File: src/rtl/hazard_ctrl.sv
// Decode-stage sequencing controller: load-use stalls, branch flushes, halt drain/stop.
// Define HAZARD_PERF_EN to add the stall_count/flush_count performance counters.
module hazard_ctrl #(
    parameter int REG_ADDR_W   = 5,
    parameter int FLUSH_CYCLES = 1,
    parameter int DRAIN_CYCLES = 3
) (
    input  logic                  clk,
    input  logic                  rst_n,
    input  logic                  id_valid,
    input  logic [REG_ADDR_W-1:0] id_read_reg1,
    input  logic [REG_ADDR_W-1:0] id_read_reg2,
    input  logic [2:0]            id_itype,
    input  logic                  id_jal,
    input  logic                  id_jalr,
    input  logic                  id_hlt,
    input  logic                  ex_mem_reg,
    input  logic                  ex_reg_write,
    input  logic [REG_ADDR_W-1:0] ex_write_reg,
    input  logic                  ex_branch_taken,
    output logic                  pc_write,
    output logic                  ifid_write,
    output logic                  bubble,
    output logic                  flush_ifid,
    output logic                  halted
`ifdef HAZARD_PERF_EN
    ,
    output logic [31:0]           stall_count,
    output logic [31:0]           flush_count
`endif
);

    localparam int MAX_CYC = (FLUSH_CYCLES > DRAIN_CYCLES) ? FLUSH_CYCLES : DRAIN_CYCLES;
    localparam int CNT_W   = (MAX_CYC > 4) ? $clog2(MAX_CYC) : 2;
    localparam logic [CNT_W-1:0] FLUSH_LOAD = CNT_W'(FLUSH_CYCLES - 1);
    localparam logic [CNT_W-1:0] DRAIN_LOAD = CNT_W'(DRAIN_CYCLES - 1);

    typedef enum logic [1:0] {
        RUN    = 2'd0,
        FLUSH  = 2'd1,
        DRAIN  = 2'd2,
        HALTED = 2'd3
    } state_e;

    state_e             state_q, state_d;
    logic [CNT_W-1:0]   cnt_q, cnt_d;
    logic               uses_rs1, uses_rs2, lu;

    always_comb begin
        uses_rs1 = ~id_jal;
        uses_rs2 = (id_itype == 3'b011) | (id_itype == 3'b010) |
                   ((id_itype == 3'b110) & ~id_jal & ~id_jalr);
        lu = id_valid & ex_mem_reg & ex_reg_write & (ex_write_reg != '0) &
             ((uses_rs1 & (id_read_reg1 == ex_write_reg)) |
              (uses_rs2 & (id_read_reg2 == ex_write_reg)));
    end

    always_comb begin
        state_d    = state_q;
        cnt_d      = cnt_q;
        pc_write   = 1'b1;
        ifid_write = 1'b1;
        bubble     = 1'b0;
        flush_ifid = 1'b0;
        halted     = 1'b0;

        if (state_q == HALTED) begin
            halted     = 1'b1;
            pc_write   = 1'b0;
            ifid_write = 1'b0;
            bubble     = 1'b1;
        end else if (ex_branch_taken) begin
            // A taken branch wins in every live state; in DRAIN it cancels the pending halt.
            flush_ifid = 1'b1;
            bubble     = 1'b1;
            state_d    = (FLUSH_CYCLES > 1) ? FLUSH : RUN;
            cnt_d      = FLUSH_LOAD;
        end else begin
            unique case (state_q)
                RUN: begin
                    if (lu) begin
                        pc_write   = 1'b0;
                        ifid_write = 1'b0;
                        bubble     = 1'b1;
                    end else if (id_valid && id_hlt) begin
                        pc_write   = 1'b0;
                        ifid_write = 1'b0;
                        state_d    = DRAIN;
                        cnt_d      = DRAIN_LOAD;
                    end
                end
                FLUSH: begin
                    bubble     = 1'b1;
                    flush_ifid = 1'b1;
                    cnt_d      = cnt_q - 1'b1;
                    if (cnt_q == CNT_W'(1)) state_d = RUN;
                end
                DRAIN: begin
                    pc_write   = 1'b0;
                    ifid_write = 1'b0;
                    bubble     = 1'b1;
                    if (cnt_q == '0) state_d = HALTED;
                    else             cnt_d   = cnt_q - 1'b1;
                end
                default: state_d = RUN;
            endcase
        end

        if (!rst_n) begin
            pc_write   = 1'b0;
            ifid_write = 1'b0;
            bubble     = 1'b1;
            flush_ifid = 1'b0;
            halted     = 1'b0;
        end
    end

    always_ff @(posedge clk or negedge rst_n) begin
        if (!rst_n) begin
            state_q <= RUN;
            cnt_q   <= '0;
        end else begin
            state_q <= state_d;
            cnt_q   <= cnt_d;
        end
    end

`ifdef HAZARD_PERF_EN
    logic [31:0] stall_count_q, stall_count_d;
    logic [31:0] flush_count_q, flush_count_d;
    logic        lu_stall;

    // Neither term can be set in HALTED, so both counters freeze there.
    always_comb begin
        lu_stall      = (state_q == RUN) & ~ex_branch_taken & lu;
        stall_count_d = stall_count_q + {31'd0, lu_stall};
        flush_count_d = flush_count_q + {31'd0, flush_ifid};
    end

    always_ff @(posedge clk or negedge rst_n) begin
        if (!rst_n) begin
            stall_count_q <= '0;
            flush_count_q <= '0;
        end else begin
            stall_count_q <= stall_count_d;
            flush_count_q <= flush_count_d;
        end
    end

    assign stall_count = stall_count_q;
    assign flush_count = flush_count_q;
`endif

endmodule

File: config.mk
export PLATFORM = asap7
export DESIGN_NAME = hazard_ctrl
export DESIGN_NICKNAME = d
export VERILOG_FILES = /design/src/rtl/hazard_ctrl.sv
export SDC_FILE = /design/constraint.sdc
export NUM_CORES = 1
export LEC_CHECK = 0
export ABC_CLOCK_PERIOD_IN_PS = 1040
export BUFFER_PORTS_ARGS = -buffer_cell BUFx2_ASAP7_75t_R
export CAP_MARGIN = 20
export CORE_AREA = 1 1 5.1 5.3
export CORNER = WC
export CTS_CLUSTER_DIAMETER = 15
export CTS_CLUSTER_SIZE = 8
export DETAILED_ROUTE_END_ITERATION = 6
export DIE_AREA = 0 0 6.1 6.3
export MAX_ROUTING_LAYER = M5
export PLACE_DENSITY = 0.81
export SYNTH_ARGS = -nofsm -noshare
export SYNTH_HDL_FRONTEND = slang
export SYNTH_SLANG_ARGS = --single-unit
export TNS_END_PERCENT = 50
File: constraint.sdc
# times in ps, capacitances in fF
create_clock -name clk -period 1040 [get_ports clk]
set_clock_uncertainty 20 [all_clocks]
set_input_delay 52 -clock clk [delete_from_list [all_inputs] [get_ports clk]]
set_output_delay 52 -clock clk [all_outputs]
set_load 1 [all_outputs]
; Yosys cells after proc, flatten, opt, wreduce, memory -nomap -nowiden
; Cells that the tools add are included.
[classes]
n_reduce_logical = 8
n_bitwise = 14
add_sub_neg = 1
n_eq_ne = 14
n_mux = 26
[op_table]
columns = op, n
row1 = 2-to-1 mux 1 bit, 15
row2 = != test 3 bit (second input constant), 5
row3 = 2-to-1 mux 2 bit, 7
row4 = one-hot mux 2 bit (3 select lines), 2
row5 = equality test 5 bit, 2
row6 = AND reduction 5 bit, 2
row7 = bitwise AND 1 bit, 8
row8 = equality test 3 x 2 -> 1 bit (second input constant), 2
row9 = nonzero test 5 bit, 1
row10 = equality test 2 x 1 -> 1 bit (second input constant), 2
row11 = equality test 2 bit (second input constant), 2
row12 = zero test 2 bit, 2
row13 = one-hot mux 1 bit (2 select lines), 2
row14 = nonzero test 4 bit, 1
row15 = equality test 3 bit (second input constant), 1
row16 = inverter 1 bit, 3
row17 = bitwise OR 1 bit, 3
row18 = OR reduction 2 bit, 1
row19 = subtractor 2 x 1 -> 2 bit (second input constant), 1
row20 = logical AND 1 bit, 1
[word_totals]
wordCells = 65
output_inout_bits = 5
register_bits = 4
inputBits = 27

; Depth between registers and ports, before layout
; Gate-level depths: netlist of run 1.
[logic_depth]
depth_word = 12
mapped_depth = 8
ltp_nobuf = 6

; Least setup slack after synthesis of run 1
; No wires, ideal clock.
[synth_timing]
kind = flip-flop to output port
from = reg state_q[0]
to = out pc_write
path_stages_with_launch = 9
slack_ps = 576.6
t_required_ps = 968.0
arrival_ps = 391.4
n_path_buf = 3
path_cell_list = DFFASRHQNx1 > BUFx2 > AND3x1 > AO21x1 > AOI21x1 > OA211x2 > BUFx6f > AO21x2 > BUFx2
[synth_between]
elab_chain_cells = 5
elab_cells_between_ends = 7
cone_classes = eq/ne: 2 / mux: 4 / reduce/logical: 1
[synth_rtl]
columns = item, line_no
row1 = start: declaration, 45  ; state_e state_q, state_d;
row2 = start signal: assignment, 123  ; state_q <= state_d;
row3 = equality test 2 bit or zero test 2 bit (tied branches), n/a
row4 = one-hot mux 1 bit (2 select lines), n/a
row5 = 2-to-1 mux 1 bit, n/a
row6 = 2-to-1 mux 1 bit * (2 in a row), n/a
row7 = end: declaration, 21  ; output logic pc_write,
; Mark *: on every way between the ends. The rest lies on a longest branch, timed or not.

; Final worst setup path of run 1
[layout_timing]
from = reg state_q[0]
to = out pc_write
[layout_between]
elab_chain_cells = 5
elab_cells_between_ends = 7
cone_classes = eq/ne: 2 / mux: 4 / reduce/logical: 1
[layout_rtl]
columns = item, line_no
row1 = equality test 2 bit or zero test 2 bit (tied branches), 79  ; unique case (state_q)
row2 = one-hot mux 1 bit (2 select lines), 79
row3 = 2-to-1 mux 1 bit, 72  ; end else if (ex_branch_taken) begin
row4 = 2-to-1 mux 1 bit *, 67  ; if (state_q == HALTED) begin
row5 = 2-to-1 mux 1 bit *, 109  ; if (!rst_n) begin
; Marked as above.

==> flow_summary_export.csv, run 1 <==
group,metric,value,unit
setup_path,cp-start-kind,"flop",
sta,relSlewSlack,0.658,
floorplan,start_util,0.463,
sta,layout_min_cycle_time,516,ps
setup_path,required,968,ps
drt,route.detailed.drc,0,
floorplan,rows,15,
floorplan,io_pins,32,
sta,timing_worst_slew_pin_value,109,ps
sta,max_freq,1940,MHz
setup_path,cp_max_fo,9,
yosys,synthesis.area,7.60,sq um
cts,clk_pin_slew,14,ps
sta,hold_viol,0,
sta,setup_violations,0,
drt,drt-total-wl,166,microns
drt,ant_nets,0,
yosys,yosys.area_share.xor_xnor,0.219,
setup_path,cp.arrival,444,ps
global_route,grtUsageTotal,0.0731,
yosys,synth_comb_area_leader,"simple AND/OR/NAND/NOR gates",
cts,cts_buffers,3,
cts,clk_latency,49,ps
yosys,syn_avg_cell_area,0.119,sq um
placed_design,gp_congestion,0.531,
sta,maxSlewViolCount,0,
cts,cts_buffer_depth,2,
setup_path,worst_setup_path_end_kind,"output port",
yosys,ys_seq_area_frac,0.200,
placed_design,post-dp-hpwl,148,microns
sta,rsz0062_at_grt,"false",
worst_hold_path,worstHoldPathType,"in2async",
final_layout,layout_commonest_cell,"BUFx2",
power,p_leak,106,nW
floorplan,core_area,16.4,sq um
sta,period_share,0.496,
outcome,status,"finished clean",
global_route,grt_overflow_total,0,
cts,clock_sinks,4,
floorplan,die-area,38.4,sq um
drt,drt_iter0_drc,9,
cts,cts_tree,"done",
yosys,synth_compound_area_frac,0.217,
floorplan,die_w,6.10,microns
final_layout,fin_nets,127,
yosys,ys_types,24,
power,vdd_ir_drop_max,0.937,mV
run,maxCapViolCount,0,
power,power.density,2560,nW/um^2
drt,viasPerCell,5.49,
global_route,grt_max_degree,10,
drt,dr_total_vias,703,
global_route,grt_pass1_wl,284,microns
placed_design,io_buffer_count,31,
yosys,ys_ff_latch,4,
setup_path,critical_path_class,"reg2out",
final_layout,final_util,0.658,
yosys,yosys.area_share.simple,0.259,
yosys,synthCells,64,
cts,htree_levels,1,
drt,drtPass1Iterations,2,
final_layout,final_cell_mix,"BUFx2, INVx1, AO21x1",
yosys,ys.warnings.count,1,
floorplan,die_h,6.30,microns
final_layout,area_delta_synth_final,42.0,%
drt,wl_per_cell,1.30,microns
final_layout,n_antenna_cell,0,
final_layout,drive_gt1_frac,0.510,
sta,tns,0,ps
cts,root_buffer,"BUFx2",
global_route,grt_pass1_vias,689,
yosys,synth_fa_ha_area_frac,0,
## worst paths after layout
kind / startpoint / to / slack (ps) / cells past startpoint
worst max register to register: state_q[1] / cnt_q[1] / 651 / 5
worst min-delay path: rst_n / cnt_q[0] / 2 / 2
worst min register to register: cnt_q[1] / cnt_q[1] / 108 / 2
max in group asynchronous: rst_n / state_q[1] / 983 / 2
worst max-delay path: state_q[0] / pc_write / 524 / 6
min in group clk: ex_branch_taken / state_q[0] / 39 / 3
## flip-flops by register name (all words and copies together) (netlist names)
name,cells
state_q,2
cnt_q,2
## critical path: stages, from the launching register on
cell and delay (ps):
DFFASRHQNx1 125, AND3x1 64, AND2x2 36, AOI21x1 28
OA211x2 69, AO21x2 41, BUFx2 31
## per-stage QoR
stage	hold slack (ps)	setup slack, ps	instance area (sq um)	power [mW]	instances
2_1_floorplan	3.75	577	7.73	0.0212	67
3_3_place_gp	30.9	582	10.5	0.0238	124
3_5_place_dp	30.6	581	10.5	0.0239	124
4_1_cts	1.18	526	10.8	0.0276	128
5_1_grt	0.717	508	10.8	0.0288	128
6_report	1.71	524	10.8	0.0276	128
## cell families after synthesis
group | Yosys count
and+or+nand+nor | 21
xor gates and xnor gates | 10
DFF | 4
other | 1
buffers and inverters | 13
AOI/OAI and AO/OA | 15
## metal layers
metal | routed length (microns) | GRT usage | vias up
M7 | 0 | - | -
M6 | 0 | - | 0
M5 | 14 | 0.0326 | 0
M4 | 18 | 0.0264 | 27
M3 | 83 | 0.107 | 52
M2 | 49 | 0.110 | 347
M1 | - | - | 277
## what timing repair did
action                     in CTS  in global routing
hold buffers                    1                  0
setup endpoints to repair       0                  0
hold endpoints to repair        4                  0
resized for setup               0                  0
setup buffers                   0                  0
## final cells by class
class	count	area (sq um)
well taps	30	0.875
inverters	9	0.394
flip-flops and latches	4	1.52
clock buffers	3	0.219
fillers	120	5.61
multi-input cells	46	5.28
tie cells	4	0.175
repair buffers	32	2.33
## cells in the mapped netlist (all sizes together)
library cell | number | share of area
AND2 | 3 | 0.035
OR5 | 2 | 0.031
AND3 | 2 | 0.023
OA211 | 3 | 0.046
OR2 | 1 | 0.012
NOR2 | 3 | 0.035
TIEHI | 1 | 0.0058
AOI21 | 2 | 0.031
XNOR2 | 8 | 0.18
NAND2 | 3 | 0.035
AND4 | 3 | 0.040
DFFASRHQN | 4 | 0.20
BUF | 4 | 0.048
AO22 | 1 | 0.019
AO21 | 7 | 0.083
INV | 9 | 0.052
AO32 | 1 | 0.015
OR3 | 2 | 0.023
AOI211 | 1 | 0.023
XOR2 | 2 | 0.042
OR4 | 2 | 0.027
## report_power, final
part / total (mW) / internal [mW] / switching, mW
sequential: 0.00848 / 0.00558 / 0.00289
combinational: 0.0156 / 0.00894 / 0.00653
clock: 0.00356 / 0.00225 / 0.00130
(Power assumes the default switching activity.)
==> run 2: changes to the inputs <==
==> config.mk (replaced) <==
export PLATFORM = asap7
export DESIGN_NAME = hazard_ctrl
export DESIGN_NICKNAME = d
export VERILOG_FILES = /design/src/rtl/hazard_ctrl.sv
export SDC_FILE = /design/constraint.sdc
export NUM_CORES = 1
export LEC_CHECK = 0
export ABC_CLOCK_PERIOD_IN_PS = 536
export BUFFER_PORTS_ARGS = -buffer_cell BUFx2_ASAP7_75t_R
export CAP_MARGIN = 20
export CORE_MARGIN = 1
export CORE_UTILIZATION = 45
export CORNER = WC
export CTS_CLUSTER_DIAMETER = 15
export CTS_CLUSTER_SIZE = 8
export DETAILED_ROUTE_END_ITERATION = 6
export MAX_ROUTING_LAYER = M5
export PLACE_DENSITY = 0.79
export SYNTH_ARGS = -nofsm -noshare
export SYNTH_HDL_FRONTEND = slang
export SYNTH_SLANG_ARGS = --single-unit
export TNS_END_PERCENT = 50
==> constraint.sdc (replaced) <==
# times in ps, capacitances in fF
create_clock -name clk -period 536 [get_ports clk]
set_clock_uncertainty 20 [all_clocks]
set_input_delay 26.8 -clock clk [delete_from_list [all_inputs] [get_ports clk]]
set_output_delay 26.8 -clock clk [all_outputs]
set_load 1 [all_outputs]
==> flow_summary_export.csv, run 2 (synthesized netlist as in run 1, its figures left out) <==
group,metric,value,unit
power,clkPwrFrac,0.128,
sta,tns,0,ps
final_layout,layout_commonest_cell,"BUFx2",
sta,timing_worst_slew_pin_value,103,ps
final_layout,instances_no_fill,127,
power,p_leak,107,nW
cts,clk_latency,49,ps
setup_path,critPathSlowestCell,"DFFASRHQNx1",
placed_design,place_inst,122,
floorplan,die_w,6.11,microns
power,power.density,4950,nW/um^2
power,power_frac_comb,0.568,
cts,cts_buffer_depth,2,
global_route,grt_pass1_wl,273,microns
placed_design,io_buffer_count,31,
global_route,grt_overflow_total,0,
floorplan,die_h,6.11,microns
setup_path,critical_path_class,"reg2out",
final_layout,n_antenna_cell,0,
cts,cts_tree,"done",
floorplan,io_pins,32,
drt,drtPass1Iterations,3,
sta,period_share,0.918,
global_route,grt_busiest_layer,"M3",
global_route,grt_pass1_vias,686,
global_route,grt_max_degree,10,
floorplan,rows,14,
setup_path,worst_setup_path_end_kind,"output port",
sta,hold_viol,0,
floorplan,start_util,0.496,
cts,clock_sinks,4,
setup_path,slowest_delay,122,ps
final_layout,drive_gt1_frac,0.515,
sta,layout_min_cycle_time,492,ps
placed_design,gp_congestion,0.518,
setup_path,cp-start-kind,"flop",
power,swShare,0.388,
global_route,m3_usage,0.113,
final_layout,final_util,0.706,
sta,rsz0062_at_grt,"false",
drt,drt_iter0_drc,4,
final_layout,area_delta_synth_final,42.2,%
run,maxCapViolCount,0,
global_route,use_m2,0.109,
global_route,grt_use_m4,0.0201,
final_layout,reg.largest.list,"cnt_q x2, state_q x2",
global_route,grtUsageTotal,0.0754,
drt,drt-total-wl,162,microns
cts,cts_buffers,3,
drt,ant_nets,0,
power,internal_power,32.6,uW
drt,wl_per_cell,1.28,microns
setup_path,required,489,ps
sta,relSlewSlack,0.679,
cts,htree_levels,1,
final_layout,fin_nets,128,
placed_design,post-dp-hpwl,144,microns
floorplan,core_area,15.3,sq um
setup_path,cp.arrival,445,ps
outcome,status,"finished clean",
power,vdd_ir_drop_max,1.63,mV
sta,max_freq,2030,MHz
final_layout,final_cell_mix,"BUFx2, INVx1, AO21x1",
drt,route.detailed.drc,0,
setup_path,path_cells,"AND3x1, AND2x2, AOI21x1, OA211x2, AO21x2, BUFx2",
power,power.switching,20.8,uW
cts,clk_pin_slew,14,ps
sta,setup_violations,0,
drt,viasPerCell,5.36,
setup_path,cp_max_fo,9,
floorplan,die-area,37.3,sq um
sta,maxSlewViolCount,0,
setup_path,r2r_cells,5,
power,power.share.sequential,0.304,
cts,cts_setup_buffers,0,
worst_hold_path,worstHoldPathType,"in2async",
cts,root_buffer,"BUFx2",
drt,dr_total_vias,681,
run 2: per-stage QoR:
step	total power [mW]	hold WS, ps	worst slack, ps	area [sq um]
2_1_floorplan	0.0411	-21.4	97.8	7.73
3_3_place_gp	0.0462	5.77	107	10.4
3_5_place_dp	0.0464	5.98	99.3	10.4
4_1_cts	0.0535	6.14	45.5	10.8
5_1_grt	0.0559	7.34	28.2	10.8
6_report	0.0535	5.60	44.2	10.8
run 2: per-layer routing:
metal	routed length, microns	part of all wire	vias to the layer above
M3	74	0.46	48
M6	0	0	0
M4	20	0.12	23
M7	0	0	-
M5	16	0.099	0
M2	51	0.31	329
M1	-	-	281
run 2: path summary, 6_finish.rpt:
kind | slack (ps) | start | end
max in group asynchronous | 473 | rst_n | state_q[1]
max reg2reg | 149 | state_q[0] | cnt_q[1]
min in group clk | 10 | ex_branch_taken | state_q[0]
min reg2reg | 107 | cnt_q[1] | cnt_q[1]
min | 6 | rst_n | state_q[0]
max | 44 | state_q[1] | ifid_write
run 2: final cells by class:
| type | instances | area (sq um) |
|---|---|---|
| inverters | 9 | 0.394 |
| multi-input cells | 46 | 5.28 |
| well taps | 28 | 0.816 |
| repair buffers | 33 | 2.41 |
| clock buffers | 3 | 0.219 |
| flip-flops and latches | 4 | 1.52 |
| tie cells | 4 | 0.175 |
| fillers | 94 | 4.51 |
run 2: what timing repair did:
action                    CTS  global route
hold buffers                2             0
hold endpoints to repair    4             0
gates resized for setup     0             0
run 2: power groups by stage:
stage               Clock, mW  Combinational [mW]  Sequential (mW)
finish                0.00685              0.0304           0.0162
global route          0.00722              0.0320           0.0167
CTS                   0.00683              0.0305           0.0162
detailed placement          0              0.0302           0.0162
global placement            0              0.0300           0.0161
floorplan                   0              0.0282           0.0129
run 2: critical path, delay by kind of cell, from the launching register on:
family                 cells  cell delay [ps]
and+or+nand+nor            2              102
AOI/OAI and AO/OA          3              141
buffers and inverters      1               31
DFF                        1              122
==> run 3: changes to the inputs <==
--- a/config.mk
+++ b/config.mk
@@ -5,17 +5,18 @@
 export SDC_FILE = /design/constraint.sdc
 export NUM_CORES = 1
 export LEC_CHECK = 0
+export ABC_AREA = 1
 export ABC_CLOCK_PERIOD_IN_PS = 536
 export BUFFER_PORTS_ARGS = -buffer_cell BUFx2_ASAP7_75t_R
 export CAP_MARGIN = 20
 export CORE_MARGIN = 1
-export CORE_UTILIZATION = 45
+export CORE_UTILIZATION = 50
 export CORNER = WC
 export CTS_CLUSTER_DIAMETER = 15
 export CTS_CLUSTER_SIZE = 8
 export DETAILED_ROUTE_END_ITERATION = 6
 export MAX_ROUTING_LAYER = M5
-export PLACE_DENSITY = 0.79
+export PLACE_DENSITY = 0.8
 export SYNTH_ARGS = -nofsm -noshare
 export SYNTH_HDL_FRONTEND = slang
 export SYNTH_SLANG_ARGS = --single-unit
==> flow_summary_export.csv, run 3 <==
group,metric,value,unit
setup_path,cp.arrival,405,ps
global_route,grt_pass1_vias,943,
outcome,status,"finished clean",
cts,cts_buffers,3,
yosys,synth_compound_area_frac,0.191,
yosys,syn_avg_cell_area,0.113,sq um
final_layout,area_delta_synth_final,29.4,%
yosys,yosys.area.top_type,"DFFASRHQNx1",
setup_path,required,536,ps
cts,cts_tree,"done",
yosys,yosys.area_share.xor_xnor,0.197,
sta,timing_worst_slew_pin_value,90.2,ps
placed_design,gp_congestion,0.529,
final_layout,instances_no_fill,176,
final_layout,final_util,0.697,
cts,clk_latency,51,ps
yosys,yosys.area_share.simple,0.392,
final_layout,final_cell_mix,"BUFx2, INVx1, NOR2x1",
sta,rsz0062_at_grt,"false",
drt,drtPass1Iterations,1,
yosys,synth_fa_ha_area_frac,0,
setup_path,cp-start-kind,"flop",
final_layout,ff_latch_area,1.52,sq um
final_layout,multi_input_area,9.36,sq um
global_route,grt_overflow_total,0,
yosys,synth_flop_cell,"DFFASRHQNx1",
drt,route.detailed.drc,0,
yosys,ys.warnings.count,1,
placed_design,post-dp-hpwl,193,microns
sta,tns,0,ps
setup_path,cp_max_fo,5,
floorplan,rows,17,
yosys,synth_most_common_cell,"INVx1",
global_route,grt_max_degree,8,
global_route,grtUsageTotal,0.0755,
sta,setup_violations,0,
final_layout,n_antenna_cell,0,
final_layout,fin_nets,171,
yosys,synthTopCellsByArea,"DFFASRHQNx1, NOR2x1, NAND2x1",
placed_design,dpl_worst_slack,134,ps
setup_path,rr_startpoint,"state_q[0]",
global_route,grt_pass1_wl,368,microns
sta,hold_viol,0,
cts,clk_pin_slew,15,ps
floorplan,die-area,47.6,sq um
drt,ant_nets,0,
power,p_leak,144,nW
sta,max_freq,2460,MHz
yosys,synth_comb_area_leader,"simple AND/OR/NAND/NOR gates",
cts,htree_levels,1,
cts,clock_sinks,4,
final_layout,layout_commonest_cell,"BUFx2",
sta,period_share,0.757,
drt,drt_iter0_drc,0,
sta,layout_min_cycle_time,406,ps
cts,cts_resized,0,
final_layout,fillCellCount,130,
power,total_power,69.7,uW
sta,maxSlewViolCount,0,
power,power.density,4480,nW/um^2
placed_design,place_inst,171,
drt,wl_per_cell,1.21,microns
floorplan,die_w,6.90,microns
final_layout,drive_gt1_frac,0.387,
drt,drt-total-wl,213,microns
setup_path,r2r-end,"state_q[1]",
drt,viasPerCell,5.34,
power,vdd_ir_drop_max,1.97,mV
final_layout,reg.largest.list,"cnt_q x2, state_q x2",
yosys,ys_ff_latch,4,
yosys,synthesis.area,12.0,sq um
sta,relSlewSlack,0.718,
sta,layout_setup_ws,130,ps
yosys,ys_types,21,
yosys,synth_common_cells,"INVx1, NOR2x1, NAND2x1, AOI21x1, OAI21x1",
worst_hold_path,worstHoldPathType,"in2async",
floorplan,die_h,6.90,microns
cts,cts_buffer_depth,2,
setup_path,r2r_cells,7,
floorplan,core_area,22.3,sq um
placed_design,io_buffer_count,31,
yosys,yosysTopAreaCellShare,0.126,
setup_path,critical_path_class,"reg2reg",
setup_path,reg2reg_setup_slack,130,ps
yosys,synthCells,106,
drt,dr_total_vias,940,
setup_path,worst_setup_path_end_kind,"flop",
floorplan,io_pins,32,
yosys,ys_seq_area_frac,0.126,
yosys,async_reset_ff_frac,1.00,
run,maxCapViolCount,0,
floorplan,start_util,0.539,
cts,root_buffer,"BUFx2",
## run 3: metrics by stage
step	instance area (sq um)	hold slack, ps
5_1_grt	15.5	4.48
6_report	15.5	4.74
4_1_cts	15.5	3.93
3_5_place_dp	15.2	5.30
2_1_floorplan	12.1	-21.4
3_3_place_gp	15.2	5.37
## run 3: where the power goes
group          switching, mW  internal (mW)
combinational         0.0273         0.0209
sequential           0.00417         0.0102
clock                0.00268        0.00437
## run 3: cells by family after synthesis
group,after synthesis
AOI/OAI and AO/OA,21
buffers and inverters,22
xor gates and xnor gates,14
DFF,4
and+or+nand+nor,44
other,1
## run 3: timing repair
action,CTS,global route
endpoints found under the hold margin,4,0
hold buffers,2,0
setup buffers,0,0
## run 3: worst max path at each step
stage,to,cells past startpoint,startpoint,slack (ps)
finish,state_q[1],7,state_q[0],130
floorplan,state_q[0],7,state_q[0],157
CTS,state_q[1],7,state_q[0],134
detailed placement,state_q[1],7,state_q[0],134
global placement,state_q[1],7,state_q[0],140
global route,state_q[1],7,state_q[0],117
## run 3: critical path, stage by stage, from the launching register on
cell         delay (ps)
DFFASRHQNx1         117
INVx2                44
NAND2x1              28
AO21x1               37
AO21x1               46
INVx1                32
OAI21x1              25
NAND2x2              23
## run 3: final cells by class
type                            instances  area share
Multi-Input combinational cell         79       0.602
Timing Repair Buffer                   33       0.155
Sequential cell                         4      0.0976
Tap cell                               34      0.0638
Inverter                               19      0.0563
Clock buffer                            3      0.0141
Tie cell                                4      0.0113
## run 3: layer usage
layer / global-route usage / routed length (microns)
M2: 0.133 / 90
M3: 0.106 / 93
M4: 0.0197 / 13
M5: 0.0254 / 16
M6: - / 0
M7: - / 0
